`src/rtl/product_accumulator.sv`:
```
// Sums a programmed number of 17-bit multiplier products into a wide accumulator.
// Latency: the result is visible the cycle after the last accepted beat.
// Backpressure: products are taken only in ACCUM; the result is held until out_ready.
module product_accumulator #(
    parameter int ACC_W = 24,
    parameter int CNT_W = 8
) (
    input  logic             clk,
    input  logic             rst_n,
    input  logic             start,
    input  logic [CNT_W-1:0] len,
    input  logic [15:0]      prod_in,
    input  logic             prod_cout,
    input  logic             in_valid,
    output logic             in_ready,
    output logic [ACC_W-1:0] acc_out,
    output logic             out_valid,
    input  logic             out_ready,
    output logic             overflow,
    output logic             busy
);

    typedef enum logic [1:0] {
        IDLE  = 2'd0,
        ACCUM = 2'd1,
        DONE  = 2'd2
    } state_t;

    // One guard bit above the wider of accumulator and product, so the
    // wrap is visible even when ACC_W is narrower than a product.
    localparam int SUM_W = ((ACC_W > 17) ? ACC_W : 17) + 1;

    state_t           state_q;
    logic [ACC_W-1:0] acc_q;
    logic [ACC_W-1:0] acc_out_q;
    logic [CNT_W-1:0] cnt_q;
    logic [CNT_W-1:0] len_q;
    logic             out_valid_q;
    logic             overflow_q;
    logic             busy_q;

    logic [SUM_W-1:0] sum_d;
    logic [ACC_W-1:0] acc_d;
    logic             carry_d;
    logic             beat;
    logic             last_beat;

    always_comb begin
        sum_d   = SUM_W'(acc_q) + SUM_W'({prod_cout, prod_in});
        acc_d   = sum_d[ACC_W-1:0];
        carry_d = |sum_d[SUM_W-1:ACC_W];
    end

    assign in_ready  = (state_q == ACCUM);
    assign beat      = in_valid & in_ready;
    assign last_beat = beat && (cnt_q == (len_q - CNT_W'(1)));

    always_ff @(posedge clk or negedge rst_n) begin
        if (!rst_n) begin
            state_q     <= IDLE;
            acc_q       <= '0;
            acc_out_q   <= '0;
            cnt_q       <= '0;
            len_q       <= '0;
            out_valid_q <= 1'b0;
            overflow_q  <= 1'b0;
            busy_q      <= 1'b0;
        end else begin
            case (state_q)
                IDLE: begin
                    if (start) begin
                        acc_q      <= '0;
                        overflow_q <= 1'b0;
                        busy_q     <= 1'b1;
                        if (len != '0) begin
                            len_q   <= len;
                            cnt_q   <= '0;
                            state_q <= ACCUM;
                        end else begin
                            // Empty sum: straight to a zero result, no beats taken.
                            acc_out_q   <= '0;
                            out_valid_q <= 1'b1;
                            state_q     <= DONE;
                        end
                    end
                end
                ACCUM: begin
                    if (beat) begin
                        acc_q      <= acc_d;
                        overflow_q <= overflow_q | carry_d;
                        cnt_q      <= cnt_q + CNT_W'(1);
                        if (last_beat) begin
                            acc_out_q   <= acc_d;
                            out_valid_q <= 1'b1;
                            state_q     <= DONE;
                        end
                    end
                end
                DONE: begin
                    if (out_ready) begin
                        out_valid_q <= 1'b0;
                        busy_q      <= 1'b0;
                        state_q     <= IDLE;
                    end
                end
                default: begin
                    out_valid_q <= 1'b0;
                    busy_q      <= 1'b0;
                    state_q     <= IDLE;
                end
            endcase
        end
    end

    assign acc_out   = acc_out_q;
    assign out_valid = out_valid_q;
    assign overflow  = overflow_q;
    assign busy      = busy_q;

endmodule

```
`config.mk`:
```
export PLATFORM = asap7
export DESIGN_NAME = product_accumulator
export DESIGN_NICKNAME = d
export VERILOG_FILES = /design/src/rtl/product_accumulator.sv
export SDC_FILE = /design/constraint.sdc
export NUM_CORES = 1
export LEC_CHECK = 0
export ABC_AREA = 1
export BUFFER_PORTS_ARGS = -buffer_cell BUFx4_ASAP7_75t_R
export CAP_MARGIN = 0
export CORE_MARGIN = 1
export CORE_UTILIZATION = 30
export CORNER = WC
export CTS_CLUSTER_SIZE = 12
export DETAILED_ROUTE_END_ITERATION = 8
export GPL_TIMING_DRIVEN = 0
export PLACE_DENSITY = 0.47
export RECOVER_POWER = 100
export SYNTH_ARGS = -nofsm -noshare
export SYNTH_HDL_FRONTEND = slang
export SYNTH_SLANG_ARGS = --single-unit
```
`constraint.sdc`:
```
# times in ps, capacitances in fF
create_clock -name clk -period 1120 [get_ports clk]
set_input_delay 112 -clock clk [delete_from_list [all_inputs] [get_ports clk]]
set_output_delay 112 -clock clk [all_outputs]
set_load 1 [all_outputs]
```
`asap7_excerpts/config.mk`:
```
# Some lines of asap7/config.mk
# A value set with ?= is a default, which the design's own settings replace.
export DONT_USE_CELLS          = *x1p*_ASAP7* *xp*_ASAP7*
export DONT_USE_CELLS          += SDF* ICG*
export IO_PLACER_H             ?= M4
export IO_PLACER_V             ?= M5
export PLACE_DENSITY ?= 0.60
export MIN_ROUTING_LAYER       ?= M2
export MIN_CLK_ROUTING_LAYER   ?= M4
export MAX_ROUTING_LAYER       ?= M7
```
`asap7_excerpts/tech.lef`:
```
# Some lines of asap7/lef/asap7_tech_1x_201209.lef
LAYER M1
  TYPE ROUTING ;
  DIRECTION VERTICAL ;
  PITCH 0.036 ;
  WIDTH 0.018 ;
END M1
LAYER M2
  TYPE ROUTING ;
  DIRECTION HORIZONTAL ;
  WIDTH 0.018 ;
  PITCH 0.045 0.036 ;
END M2
LAYER M3
  TYPE ROUTING ;
  DIRECTION VERTICAL ;
  PITCH 0.036 ;
  WIDTH 0.018 ;
END M3
LAYER M4
  TYPE ROUTING ;
  DIRECTION HORIZONTAL ;
  PITCH 0.048 ;
  WIDTH 0.024 ;
END M4
LAYER M5
  TYPE ROUTING ;
  DIRECTION VERTICAL ;
  PITCH 0.048 ;
  WIDTH 0.024 ;
END M5
LAYER M6
  TYPE ROUTING ;
  DIRECTION HORIZONTAL ;
  PITCH 0.064 ;
  WIDTH 0.032 ;
END M6
LAYER M7
  TYPE ROUTING ;
  DIRECTION VERTICAL ;
  PITCH 0.064 ;
  WIDTH 0.032 ;
  TYPE ROUTING ;
  DIRECTION VERTICAL ;
END M7
# Some lines of asap7/lef/asap7sc7p5t_28_R_1x_220121a.lef
SITE asap7sc7p5t
  CLASS CORE ;
  SIZE 0.054 BY 0.270 ;
END asap7sc7p5t
```
`asap7_excerpts/setRC.tcl`:
```
# Some lines of asap7/setRC.tcl
# kohm/um and fF/um, for estimates until the routed wires are extracted.
set_layer_rc -layer M2 -resistance 4.62311E-02 -capacitance 1.84542E-01
set_layer_rc -layer M3 -resistance 3.63251E-02 -capacitance 1.53955E-01
set_layer_rc -layer M4 -resistance 2.03083E-02 -capacitance 1.89434E-01
set_layer_rc -layer M5 -resistance 1.93005E-02 -capacitance 1.71593E-01
set_layer_rc -layer M6 -resistance 1.18619E-02 -capacitance 1.76146E-01
set_layer_rc -layer M7 -resistance 1.25311E-02 -capacitance 1.47030E-01
set_wire_rc -signal -resistance 3.23151E-02 -capacitance 1.73323E-01
set_wire_rc -clock -resistance 5.13971E-02 -capacitance 1.44549E-01
```
`asap7_excerpts/cells.lib`:
```
/* Parts of the Liberty data used for synthesis and timing (excerpt, values as in the source). It
   holds, for a selection of cell families, the type with the most total area after synthesis (run
   1). It also covers part of the worst setup path after synthesis (run 1). Some of that path's arcs
   have their delay table, with only the index points near the path's slews and loads. The other
   tables are samples, cut to their first index points. All files have the units and conditions of
   the first. Everything else is left out. */
/* asap7/lib/NLDM/asap7sc7p5t_AO_RVT_SS_nldm_211120.lib.gz */
library (asap7sc7p5t_AO_RVT_SS_nldm_211120) {
  delay_model : table_lookup;
  capacitive_load_unit (1,ff);
  leakage_power_unit : "1pW";
  time_unit : "1ps";
  voltage_unit : "1V";
  nom_temperature : 100;
  nom_voltage : 0.63;
  operating_conditions (PVT_0P63V_100C) {
    process : 1;
    temperature : 100;
    voltage : 0.63;
  }
  lu_table_template (delay_template_7x7_x1) {
    variable_1 : input_net_transition;
    variable_2 : total_output_net_capacitance;
  }
  cell (AOI21x1_ASAP7_75t_R) {
    area : 0.11664;
    leakage_power () {
      value : 1808.77;
    }
    pin (Y) {
      direction : output;
      function : "(!A1 * !B) + (!A2 * !B)";
      timing () {
        related_pin : "A2";
        timing_sense : negative_unate;
        timing_type : combinational;
        cell_rise (delay_template_7x7_x1) {
          index_1 ("20, 40, 80");
          index_2 ("2.88, 5.76");
          values ( \
            "32.6812, 50.951", \
            "37.7186, 55.9967", \
            "46.445, 66.3129" \
          );
        }
      }
    }
    pin (A1) {
      direction : input;
      capacitance : 1.02945;
      rise_capacitance : 1.02081;
      fall_capacitance : 1.02945;
    }
    pin (A2) {
      direction : input;
      capacitance : 0.885352;
      rise_capacitance : 0.885352;
      fall_capacitance : 0.883103;
    }
    pin (B) {
      direction : input;
      capacitance : 1.06635;
      rise_capacitance : 1.06635;
      fall_capacitance : 1.06424;
    }
  }
}
/* asap7/lib/NLDM/asap7sc7p5t_INVBUF_RVT_SS_nldm_220122.lib.gz */
library (asap7sc7p5t_INVBUF_RVT_SS_nldm_211120) {
  lu_table_template (delay_template_7x7_x1) {
    variable_1 : input_net_transition;
    variable_2 : total_output_net_capacitance;
  }
  cell (BUFx6f_ASAP7_75t_R) {
    area : 0.1458;
    pin (Y) {
      direction : output;
      function : "A";
      timing () {
        related_pin : "A";
        timing_sense : positive_unate;
        timing_type : combinational;
        cell_rise (delay_template_7x7_x1) {
          index_1 ("80, 160");
          index_2 ("5.76, 11.52");
          values ( \
            "45.89, 52.7456", \
            "59.2984, 66.3618" \
          );
        }
      }
    }
    pin (A) {
      direction : input;
      capacitance : 1.11924;
      rise_capacitance : 1.11924;
      fall_capacitance : 1.11802;
    }
  }
}
/* asap7/lib/NLDM/asap7sc7p5t_OA_RVT_SS_nldm_211120.lib.gz */
library (asap7sc7p5t_OA_RVT_SS_nldm_211120) {
  cell (OAI21x1_ASAP7_75t_R) {
    area : 0.11664;
    leakage_power () {
      value : 1909.21;
    }
    pin (Y) {
      direction : output;
      function : "(!A1 * !A2) + (!B)";
    }
    pin (A1) {
      direction : input;
      capacitance : 1.02824;
      rise_capacitance : 1.02824;
      fall_capacitance : 1.01848;
    }
    pin (A2) {
      direction : input;
      capacitance : 0.874367;
      rise_capacitance : 0.874367;
      fall_capacitance : 0.872499;
    }
    pin (B) {
      direction : input;
      capacitance : 1.16756;
      rise_capacitance : 1.16664;
      fall_capacitance : 1.16756;
    }
  }
}
/* asap7/lib/NLDM/asap7sc7p5t_SEQ_RVT_SS_nldm_220123.lib */
library (asap7sc7p5t_SEQ_RVT_SS_nldm_220123) {
  lu_table_template (delay_template_7x7) {
    variable_1 : input_net_transition;
    variable_2 : total_output_net_capacitance;
  }
  power_lut_template (passive_power_template_7x1) {
    variable_1 : input_transition_time;
  }
  cell (DFFASRHQNx1_ASAP7_75t_R) {
    area : 0.37908;
    leakage_power () {
      value : 4004.39;
    }
    pin (QN) {
      direction : output;
      function : "IQN";
      timing () {
        related_pin : "CLK";
        timing_sense : non_unate;
        timing_type : rising_edge;
        cell_fall (delay_template_7x7) {
          index_1 ("5, 10, 20");
          index_2 ("1.44, 2.88, 5.76");
          values ( \
            "89.6984, 103.894, 124.444", \
            "91.5516, 105.75, 126.286", \
            "95.2297, 109.433, 129.978" \
          );
        }
      }
    }
    pin (CLK) {
      direction : input;
      capacitance : 0.433982;
      rise_capacitance : 0.433982;
      fall_capacitance : 0.433396;
      internal_power () {
        when : "(!D * !RESETN * !SETN * !QN)";
        rise_power (passive_power_template_7x1) {
          index_1 ("5, 10");
          values ( \
            "0.212268, 0.210696" \
          );
        }
      }
    }
    pin (D) {
      direction : input;
      capacitance : 0.527811;
      rise_capacitance : 0.527811;
      fall_capacitance : 0.521693;
    }
    pin (RESETN) {
      direction : input;
      capacitance : 0.704025;
      rise_capacitance : 0.704025;
      fall_capacitance : 0.701066;
    }
    pin (SETN) {
      direction : input;
      capacitance : 1.02641;
      rise_capacitance : 1.02641;
      fall_capacitance : 1.0259;
    }
    ff (IQN,IQNN) {
      clear : "!SETN";
      clocked_on : "CLK";
      next_state : "!D";
      preset : "!RESETN";
    }
  }
}
/* asap7/lib/NLDM/asap7sc7p5t_SIMPLE_RVT_SS_nldm_211120.lib.gz */
library (asap7sc7p5t_SIMPLE_RVT_SS_nldm_211120) {
  lu_table_template (delay_template_7x7_x1) {
    variable_1 : input_net_transition;
    variable_2 : total_output_net_capacitance;
  }
  cell (NAND2x2_ASAP7_75t_R) {
    area : 0.1458;
    pin (Y) {
      direction : output;
      function : "(!A) + (!B)";
      timing () {
        related_pin : "B";
        timing_sense : negative_unate;
        timing_type : combinational;
        cell_fall (delay_template_7x7_x1) {
          index_1 ("40, 80, 160");
          index_2 ("1.44, 2.88, 5.76");
          values ( \
            "17.7914, 22.8616, 30.7435", \
            "22.7876, 29.7979, 40.5806", \
            "28.6457, 38.2814, 53.3869" \
          );
        }
      }
    }
    pin (A) {
      direction : input;
      capacitance : 1.79122;
      rise_capacitance : 1.79122;
      fall_capacitance : 1.73033;
    }
    pin (B) {
      direction : input;
      capacitance : 1.91095;
      rise_capacitance : 1.91095;
      fall_capacitance : 1.90864;
    }
  }
  cell (NOR3x1_ASAP7_75t_R) {
    area : 0.16038;
    pin (Y) {
      direction : output;
      function : "(!A * !B * !C)";
      timing () {
        related_pin : "C";
        timing_sense : negative_unate;
        timing_type : combinational;
        cell_fall (delay_template_7x7_x1) {
          index_1 ("20, 40");
          index_2 ("0.72, 1.44, 2.88");
          values ( \
            "21.1273, 24.9383, 32.3581", \
            "28.5744, 32.5892, 40.0258" \
          );
        }
      }
    }
    pin (A) {
      direction : input;
      capacitance : 1.23665;
      rise_capacitance : 1.23665;
      fall_capacitance : 1.23195;
    }
    pin (B) {
      direction : input;
      capacitance : 1.19875;
      rise_capacitance : 1.16281;
      fall_capacitance : 1.19875;
    }
    pin (C) {
      direction : input;
      capacitance : 1.15363;
      rise_capacitance : 1.11065;
      fall_capacitance : 1.15363;
    }
  }
}
```
* After elaboration in Yosys (flattened, before gate mapping)
Cells that the tools add are included.
Widths: inputs -> output; s select.
** Storage, ports and cells
- Output and inout bits :: 28
- Register bits after elaboration :: 69
** Cells by class
- $add $sub $neg :: 3
- Reductions and logical operators :: 11
- Equal/unequal tests :: 9
- Bitwise operators :: 3
- Multiplexer cells :: 29
** Operators with widths (count)
- $mux 24 :: 6
- $pmux 24 s2 :: 2
- $add 24x17->25 :: 1
- $mux 8 :: 3
- $pmux 8 s2 :: 1
- $mux 2 :: 5
- $reduce_and 5->1 :: 2
- $reduce_and 3->1 :: 3
- $add 8x1->8 const B :: 1
- $eq 8x8->1 :: 1
- $mux 1 :: 8
- $ne 2x2->1 const B :: 4
- $reduce_and 4->1 :: 2
- $reduce_bool 8->1 :: 1
- $sub 8x1->8 const B :: 1
- $pmux 1 s3 :: 2
- $pmux 2 s3 :: 1
- $ne 2x1->1 const B :: 2
- $eq 2x1->1 const B :: 1
- $eq 2x2->1 const B :: 1
- $logic_not 2->1 :: 1
- $pmux 1 s2 :: 1
- $reduce_bool 2->1 :: 1
- $and 1x1->1 :: 1
- 3 further kinds :: 3

* Longest topological paths before layout
Gate-level depths: netlist (run 1).
- Word-level depth :: 6
- Depth in mapped cells :: 12
- Mapped depth without buffers :: 12

* Worst setup path before layout (run 1)
Ideal clock, no wire load.
- Path kind :: flip-flop to flip-flop
- Start :: register len_q[0]
- End :: register acc_out_q[12], in the netlist acc_out[12]
- Stages on the path, launching flop included :: 13
- Path slack :: 597.5 ps
- Required time :: 1080.8 ps
- Arrival time :: 483.2 ps
- Path through :: DFFASRHQNx1 -> NAND2x2 -> NOR2x2 -> NAND2x2 -> NAND2x2 -> NOR2x2 -> INVx1 -> NAND2x1 -> NOR3x1 -> AOI21x1 -> BUFx6f -> OAI21x1 -> OAI21x1
** Between the ends
- Longest elaborated chain between the ends :: 5
** Ends and longest elaborated chain
- start, declared :: RTL line 37 : logic [CNT_W-1:0] len_q;
- start signal, assigned :: RTL line 76 : len_q <= len;
- $sub 8x1->8 :: RTL line 56 : assign last_beat = beat && (cnt_q == (len_q - CNT_W'(1)));
- $eq 8x8->1 :: RTL line 56
- $logic_and 1x1->1 :: RTL line 56
- $ne 2x1->1 (no line)
- $reduce_and 5->1 (no line)
- end signal, assigned :: RTL line 62 : acc_out_q <= '0;
- end signal, assigned :: RTL line 81 : acc_out_q <= '0;
- end signal, assigned :: RTL line 93 : acc_out_q <= acc_d;
- end, declared :: RTL line 35 : logic [ACC_W-1:0] acc_out_q;
No other way between the ends.
A chain may end at the register's enable or synchronous reset.

* Worst setup path in the final report (run 1)
- Start :: register len_q[0]
- End :: register out_valid_q, in the netlist out_valid
** Between the ends
- Longest elaborated chain between the ends :: 5
** Ends and longest elaborated chain
- $sub 8x1->8 :: RTL line 56
- $eq 8x8->1 :: RTL line 56
- $logic_and 1x1->1 :: RTL line 56
- $ne 2x1->1 (no line)
- $reduce_and 5->1 (no line)
- end signal, assigned :: RTL line 65 : out_valid_q <= 1'b0;
- end signal, assigned :: RTL line 82 : out_valid_q <= 1'b1;
- end signal, assigned :: RTL line 94 : out_valid_q <= 1'b1;
- end, declared :: RTL line 38 : logic out_valid_q;
No other way between the ends.

* Use of the excerpt's cells after synthesis (run 1)
** Instances and area
- DFFASRHQNx1 :: count 69, area of all instances 26.157 um2
- OAI21x1 :: count 90, area of all instances 10.498 um2
- AOI21x1 :: count 56, area of all instances 6.532 um2
- NAND2x2 :: count 6, area of all instances 0.875 um2
- NOR3x1 :: count 4, area of all instances 0.642 um2
- BUFx6f :: count 4, area of all instances 0.583 um2
- other types (27) :: count 411, area of all instances 35.182 um2
- all cells :: count 640, area of all instances 80.467 um2

* Slew, load and delay along the worst setup path after synthesis (run 1)
Ideal clock, no wire load.
** Start of the path
- Path kind :: flip-flop to flip-flop
- Clock arrival at the launching flip-flop :: 0.0 ps
** Arc by arc
- DFFASRHQNx1 :: arc CLK to QN, edges rise to fall, input slew 0.0 ps, fanout 5, load capacitance 4.94 fF, arc delay 116.7 ps
- NAND2x2 :: arc A to Y, edges fall to rise, input slew 79.4 ps, fanout 4, load capacitance 5.07 fF, arc delay 52.9 ps
- NOR2x2 :: arc A to Y, edges rise to fall, input slew 60.9 ps, fanout 2, load capacitance 2.93 fF, arc delay 33.8 ps
- NAND2x2 :: arc B to Y, edges fall to rise, input slew 33.6 ps, fanout 3, load capacitance 5.03 fF, arc delay 34.6 ps
- NAND2x2 :: arc B to Y, edges rise to fall, input slew 57.5 ps, fanout 2, load capacitance 2.85 fF, arc delay 25.8 ps
- NOR2x2 :: arc B to Y, edges fall to rise, input slew 29.0 ps, fanout 2, load capacitance 1.82 fF, arc delay 19.9 ps
- INVx1 :: arc A to Y, edges rise to fall, input slew 28.2 ps, fanout 1, load capacitance 0.89 fF, arc delay 16.3 ps
- NAND2x1 :: arc A to Y, edges fall to rise, input slew 16.4 ps, fanout 1, load capacitance 1.11 fF, arc delay 21.7 ps
- NOR3x1 :: arc C to Y, edges rise to fall, input slew 27.0 ps, fanout 1, load capacitance 0.88 fF, arc delay 24.6 ps
- AOI21x1 :: arc A2 to Y, edges fall to rise, input slew 26.5 ps, fanout 6, load capacitance 5.74 fF, arc delay 52.4 ps
- BUFx6f :: arc A to Y, edges rise to rise, input slew 92.1 ps, fanout 10, load capacitance 8.74 fF, arc delay 51.5 ps
- OAI21x1 :: arc A2 to Y, edges rise to fall, input slew 29.2 ps, fanout 1, load capacitance 1.17 fF, arc delay 19.0 ps
- OAI21x1 :: arc B to Y, edges fall to rise, input slew 28.1 ps, fanout 1, load capacitance 0.53 fF, arc delay 13.9 ps
** End of the path
- Arrival time :: 483.3 ps
- Required time :: 1080.8 ps
- Path slack :: 597.5 ps

==> summary.txt, run 1 <==
Pwr
  • P_leak: 914 nW
  • Int Power: 0.212 mW
  • NetSw: 0.208 mW
  • VDD IR max: 0.00108 V
  • Combinational power share: 65.7%
  • Switching share of total power: approximately 50%
  • Clk pwr share: between 10% and 20%
  • PwrDens: 4500 nW/um^2
  • Sequential power share: 24.3%

STA
  • Worst-Margin Slew: 501 ps
  • Crit share post-route: 59.4%
  • Min Tclk post-route: 665 ps
  • Setup Skew: around 6.6 ps
  • Slew HR: -56.5%
  • Final-report setup violation count: 0
  • Max-slew violation count: 70
  • Setup TNS: 0 ps
  • Final hold vios: 0
  • RSZ-0062 raised after global routing: false
  • Fmax: 1500 MHz

Min path
  • Hold path cells: 2
  • WHS Endpoint: len_q[1]
  • Worst Hold Class: input port to flip-flop
  • Hold Startpoint: len[1]

Route
  • Wire per inst: 2.05 um
  • Vias: 5844
  • M2 wire length: between 700 and 800 um
  • Final ANT Viol Nets: 0
  • Drc violations: 0
  • Drt pass-1 iters: 3
  • Via-to-Cell Ratio: between 6 and 7
  • DRT Wirelength: 1.85 mm
  • M4 WL: between 80 and 90 um
  • M3 routed WL: 927 um
  • Initial DRC Count: 79

Global route
  • GR peak layer: M2
  • Gr ovfl total: 0
  • M3 usage: 14.0%
  • GRT Total Usage: 6.77%
  • Largest net degree at the start of global routing: 70
  • Number of global-route vias before repair: 5732
  • Global-route wire length before repair: 2.94 mm
  • M4 usage: under 10%
  • M2 usage: between 10% and 20%

CTS
  • Hold buffer count at cts: 0
  • Skew-Pair Late Insertion Delay: about 94 ps
  • CTS sink count: 69
  • Post-CTS setup buffer count: 0
  • CTS H-tree depth: 3
  • Clk buf depth: 2
  • Root buffer selected by CTS: BUFx4
  • Number of buffers created by CTS: 9
  • CTS tree: built
  • Reg clk slew, reported paths: roughly 33 ps
  • Post_cts resized: 0

Logic synthesis
  • Synth cell types: 33
  • Syn. warnings: 1
  • Post-synthesis compound-gate area fraction: 28.3%
  • Largest family of logic cells by synthesized area: compound AO/OA/AOI/OAI gates
  • Post-synthesis adder-cell area fraction: 0.417%
  • Yosys top cell by area: DFFASRHQNx1
  • Synthesized cell area: 80.5 sq um
  • Avg Inst Size Synth: 0.126 sq um
  • #FFs+latches synth: 69
  • Post-synthesis sequential area ratio: 32.5%
  • Simple-gate portion of the synthesized area: around a quarter
  • Cells after Synth: 640
  • Top post-synthesis cells by area: DFFASRHQNx1 (33%), OAI21x1 (13%), AOI21x1 (8.1%), NOR2x1 (6.6%), NAND2x1 (6.2%)
  • XOR/XNOR Fraction of Synth Area: 5.80%
  • Synth top area share: 32.5%

Floorplan
  • Die Ht: 18.4 um
  • Core area: about 260 sq um
  • Die W: around 18 um
  • Ports: between 50 and 60
  • # rows: 60
  • Total Die Area: 338 sq um
  • Initial Util: 30.5%

Critical path
  • Reg2reg setup slack: between 400 and 500 ps
  • Worst Path Max Fanout: 10
  • CP Capture Type: flip-flop
  • Worst path required time: 1206 ps
  • CP startpoint kind: flip-flop
  • R2R depth: 11
  • Kind of critical path: flip-flop to flip-flop
  • CP arrival: around 750 ps
  • FF-to-FF End: out_valid
  • RR Startpoint: len_q[0]

Flow run
  • Maxcap violations: 0

Final layout
  • Commonest non-fill, non-tap cell in the layout: INVx1
  • Share of cells above drive strength 1: 20.4%
  • Design Area, Final: 93.6 sq um
  • Ant diodes: 0
  • Non-Filler Instances: 900
  • P&R area growth vs syn: 16.3%
  • Nets@finish: 807
  • Most frequent cells in the layout: INVx1 (111), OAI21x1 (90), DFFASRHQNx1 (69), TIEHIx1 (69), BUFx4 (65)

Placed design
  • Placed wire-length estimate: 1.47 mm
  • Placed Cells: 885
  • Port Buffer Count: 57
  • RD Place Congestion: 0.562
  • Placed Area: a little over 90 sq um

Status
  • Status: finished with violations
  • Failing checks: max-slew violations
## per-layer routing
metal,up-vias,share of wire [%]
M4,55,4.6
M5,0,2.4
M6,0,0
M3,181,50
M1,2261,-
M2,3347,43
M7,-,0
## state kept, by name, indices dropped and copies added (netlist names)
signal,count
len_q,8
cnt_q,8
overflow,1
acc_q,24
out_valid,1
busy,1
acc_out,24
state_q,2
## logic make-up after synthesis
kind of cell             Yosys count
AND/OR/NAND/NOR                  205
AO/OA/AOI/OAI                    204
buffers and inverters            130
flip-flops                        69
XOR/XNOR                          29
adder cells (fa/ha/maj)            2
other                              1
## synthesized netlist by cell type (all sizes together)
cell         n
AND3        27
OAI21       90
DFFASRHQN   69
AND4         3
FA           1
AOI211       2
AO21        44
NOR2        64
OR5          1
NAND2       63
INV        112
OR2          2
OR3          4
OA21         5
AND2        27
TIEHI        1
OAI22        2
AOI21       56
NOR3         4
AOI22        5
BUF         18
NAND3        7
XOR2        20
XNOR2        9
MAJ          1
OR4          3
## worst max-delay path: stages, from the launching register on
cell	delay, ps
DFFASRHQNx1	129
NAND2x1	74
NOR2x2	39
NAND2x1	54
NAND2x2	27
NOR2x1	30
NOR3x1	27
NAND3x1	37
AOI21x1	26
NAND2x1	81
BUFx2	99
OAI21x1	32
## stage by stage
stage	worst slack [ps]	total power, mW	hold slack, ps	utilization (%)
6_report	455	0.421	59.0	35.4
5_1_grt	429	0.442	52.6	35.4
4_1_cts	528	0.433	55.1	35.8
3_5_place_dp	532	0.390	84.3	35.1
3_3_place_gp	537	0.388	83.9	35.1
2_1_floorplan	598	0.339	79.2	-
## cell type report
type | instances | area [sq um]
clock buffer | 15 | 1.72
multi-input combinational | 440 | 46.9
tie | 69 | 3.02
fill | 1364 | 171
timing repair buffer | 57 | 5.79
inverter | 112 | 4.91
tap | 120 | 3.50
buffer | 18 | 1.57
sequential | 69 | 26.2
## how the worst max path moves through the flow
stage | start | endpoint | slack, ps | cells after the start
6_report | len_q[0] | out_valid | 455 | 11
5_1_grt | len_q[0] | out_valid | 429 | 11
4_1_cts | len_q[0] | acc_out[14] | 528 | 12
3_5_place_dp | len_q[0] | acc_out[14] | 532 | 12
3_3_place_gp | len_q[0] | acc_out[12] | 537 | 12
2_1_floorplan | len_q[0] | acc_out[12] | 598 | 12
## power groups by stage
stage / Sequential [mW] / Clock, mW / Combinational [mW]
6_report: 0.102 / 0.0422 / 0.276
5_1_grt: 0.104 / 0.0452 / 0.293
4_1_cts: 0.103 / 0.0433 / 0.286
3_5_place_dp: 0.104 / 0 / 0.285
3_3_place_gp: 0.104 / 0 / 0.284
2_1_floorplan: 0.101 / 0 / 0.238
(Power assumes the default switching activity.)
==> run 2, diff against run 1 <==
Clock period 1120 ps to 680 ps, I/O delays scaled along.
==> summary.txt, run 2 (synthesis gave the netlist of run 1 again) <==
Status
  • Status: finished with violations (unchanged)
  • Failing checks: max-slew violations (unchanged)

Critical path
  • Reg2reg setup slack: 57 ps (was 455 ps)
  • CP Capture Type: flip-flop (unchanged)
  • Worst Path Max Fanout: 10 (unchanged)
  • Worst path required time: 766 ps (was 1206 ps)
  • CP startpoint kind: flip-flop (unchanged)
  • CP arrival: 709 ps (was 750 ps)
  • Kind of critical path: flip-flop to flip-flop (unchanged)

STA
  • Setup TNS: 0 ps (unchanged)
  • Setup Skew: 6.62 ps (was 6.55 ps)
  • Final-report setup violation count: 0 (unchanged)
  • Min Tclk post-route: 623 ps (was 665 ps)
  • Max-slew violation count: 70 (unchanged)
  • WHS: 15.1 ps (was 59.0 ps)
  • Slew HR: -56.7% (was -56.5%)
  • Fmax: 1610 MHz (was 1500 MHz)
  • Final hold vios: 0 (unchanged)
  • Worst-Margin Slew: 502 ps (was 501 ps)
  • RSZ-0062 raised after global routing: false (unchanged)
  • Crit share post-route: 91.6% (was 59.4%)

Floorplan
  • Die Ht: 18.4 um (unchanged)
  • Ports: 58 (unchanged)
  • Total Die Area: 338 sq um (unchanged)
  • Core area: 264 sq um (unchanged)
  • Initial Util: 30.5% (unchanged)
  • # rows: 60 (unchanged)
  • Die W: 18.4 um (unchanged)

Final layout
  • Nets@finish: 807 (unchanged)
  • Non-Filler Instances: 900 (unchanged)
  • P&R area growth vs syn: 17.1% (was 16.3%)
  • Ant diodes: 0 (unchanged)
  • Most frequent cells in the layout: INVx1 (111), OAI21x1 (90), DFFASRHQNx1 (69), TIEHIx1 (69), BUFx4 (65) (unchanged)
  • Share of cells above drive strength 1: 20.5% (was 20.4%)
  • Commonest non-fill, non-tap cell in the layout: INVx1 (unchanged)
  • Design Area, Final: 94.2 sq um (was 93.6 sq um)

Placed design
  • RD Place Congestion: 0.562 (unchanged)
  • Placed Cells: 885 (unchanged)
  • Placed Area: 92.8 sq um (unchanged)
  • Placed wire-length estimate: 1.47 mm (unchanged)
  • Port Buffer Count: 57 (unchanged)

Route
  • Final ANT Viol Nets: 0 (unchanged)
  • M4 WL: 86 um (was 85 um)
  • Vias: 5841 (was 5844)
  • M2 wire length: 796 um (was 792 um)
  • Via-to-Cell Ratio: 6.49 (about the same)
  • M3 routed WL: 924 um (was 927 um)
  • DRT Wirelength: 1.85 mm (about the same)
  • Initial DRC Count: 80 (was 79)
  • Wire per inst: 2.06 um (was 2.05 um)
  • Drt pass-1 iters: 3 (unchanged)
  • Drc violations: 0 (unchanged)

Global route
  • GRT Total Usage: 6.77% (unchanged)
  • Gr ovfl total: 0 (unchanged)
  • Largest net degree at the start of global routing: 70 (unchanged)
  • Global-route wire length before repair: 2.94 mm (unchanged)
  • Number of global-route vias before repair: 5732 (unchanged)

Pwr
  • PwrDens: 7460 nW/um^2 (was 4500 nW/um^2)
  • VDD IR max: 0.00179 V (was 0.00108 V)
  • P_leak: 929 nW (was 914 nW)

CTS
  • Root buffer selected by CTS: BUFx4 (unchanged)
  • CTS H-tree depth: 3 (unchanged)
  • Number of buffers created by CTS: 9 (unchanged)
  • Reg clk slew, reported paths: 33 ps (about the same)
  • Post-CTS setup buffer count: 0 (unchanged)
  • Clk buf depth: 2 (unchanged)
  • CTS sink count: 69 (unchanged)
  • CTS tree: built (unchanged)
  • Hold buffer count at cts: 0 (unchanged)
  • Post_cts resized: 0 (unchanged)
  • Skew-Pair Late Insertion Delay: 94 ps (about the same)

Flow run
  • Maxcap violations: 0 (unchanged)

Min path
  • Worst Hold Class: input port to flip-flop (unchanged)
-- run 2: final timing paths --
kind / from / end / depth (start not counted)
max in group asynchronous: rst_n / cnt_q[7] / 1
worst max register to register: len_q[0] / acc_out[8] / 11
min in group asynchronous: rst_n / acc_out[11] / 1
worst min-delay path: len[1] / len_q[1] / 2
worst max-delay path: len_q[0] / acc_out[8] / 11
worst min register to register: overflow / overflow / 1
-- run 2: final cells by class --
cell class / instances / area [sq um]
Buffer: 18 / 2.10
Clock buffer: 15 / 1.72
Fill cell: 1356 / 170
Inverter: 112 / 4.91
Multi-Input combinational cell: 440 / 47.0
Sequential cell: 69 / 26.2
Tap cell: 120 / 3.50
Tie cell: 69 / 3.02
Timing Repair Buffer: 57 / 5.79
-- run 2: metrics by stage --
stage	worst slack, ps	util, %	total power [mW]
after floorplan	158	-	0.557
after global placement	96.5	35.1	0.638
after detailed placement	92.5	35.1	0.641
after CTS	87.5	35.8	0.712
after global routing	33.8	35.7	0.738
final	57.1	35.7	0.703
-- run 2: power breakdown --
part | switching, mW | leakage [nW] | internal (mW)
clock | 0.0341 | 29.5 | 0.0354
combinational | 0.277 | 750 | 0.187
sequential | 0.0345 | 149 | 0.134
total | 0.345 | 929 | 0.357
-- run 2: critical path: stages (launching register included) --
cell         delay, ps
DFFASRHQNx1        129
NAND2x1             74
NOR2x2              43
NAND2x2             38
NAND2x2             23
NOR2x1              28
NOR3x1              27
NAND3x1             37
AOI21x1             26
NAND2x1            103
BUFx12f             64
OAI21x1             18
-- run 2: metal layers --
metal	share of wire [%]	GRT usage (%)
M2	43	15.8
M3	50	14.0
M4	4.6	1.55
M5	2.4	1.62
M6	0	0
M7	0	0
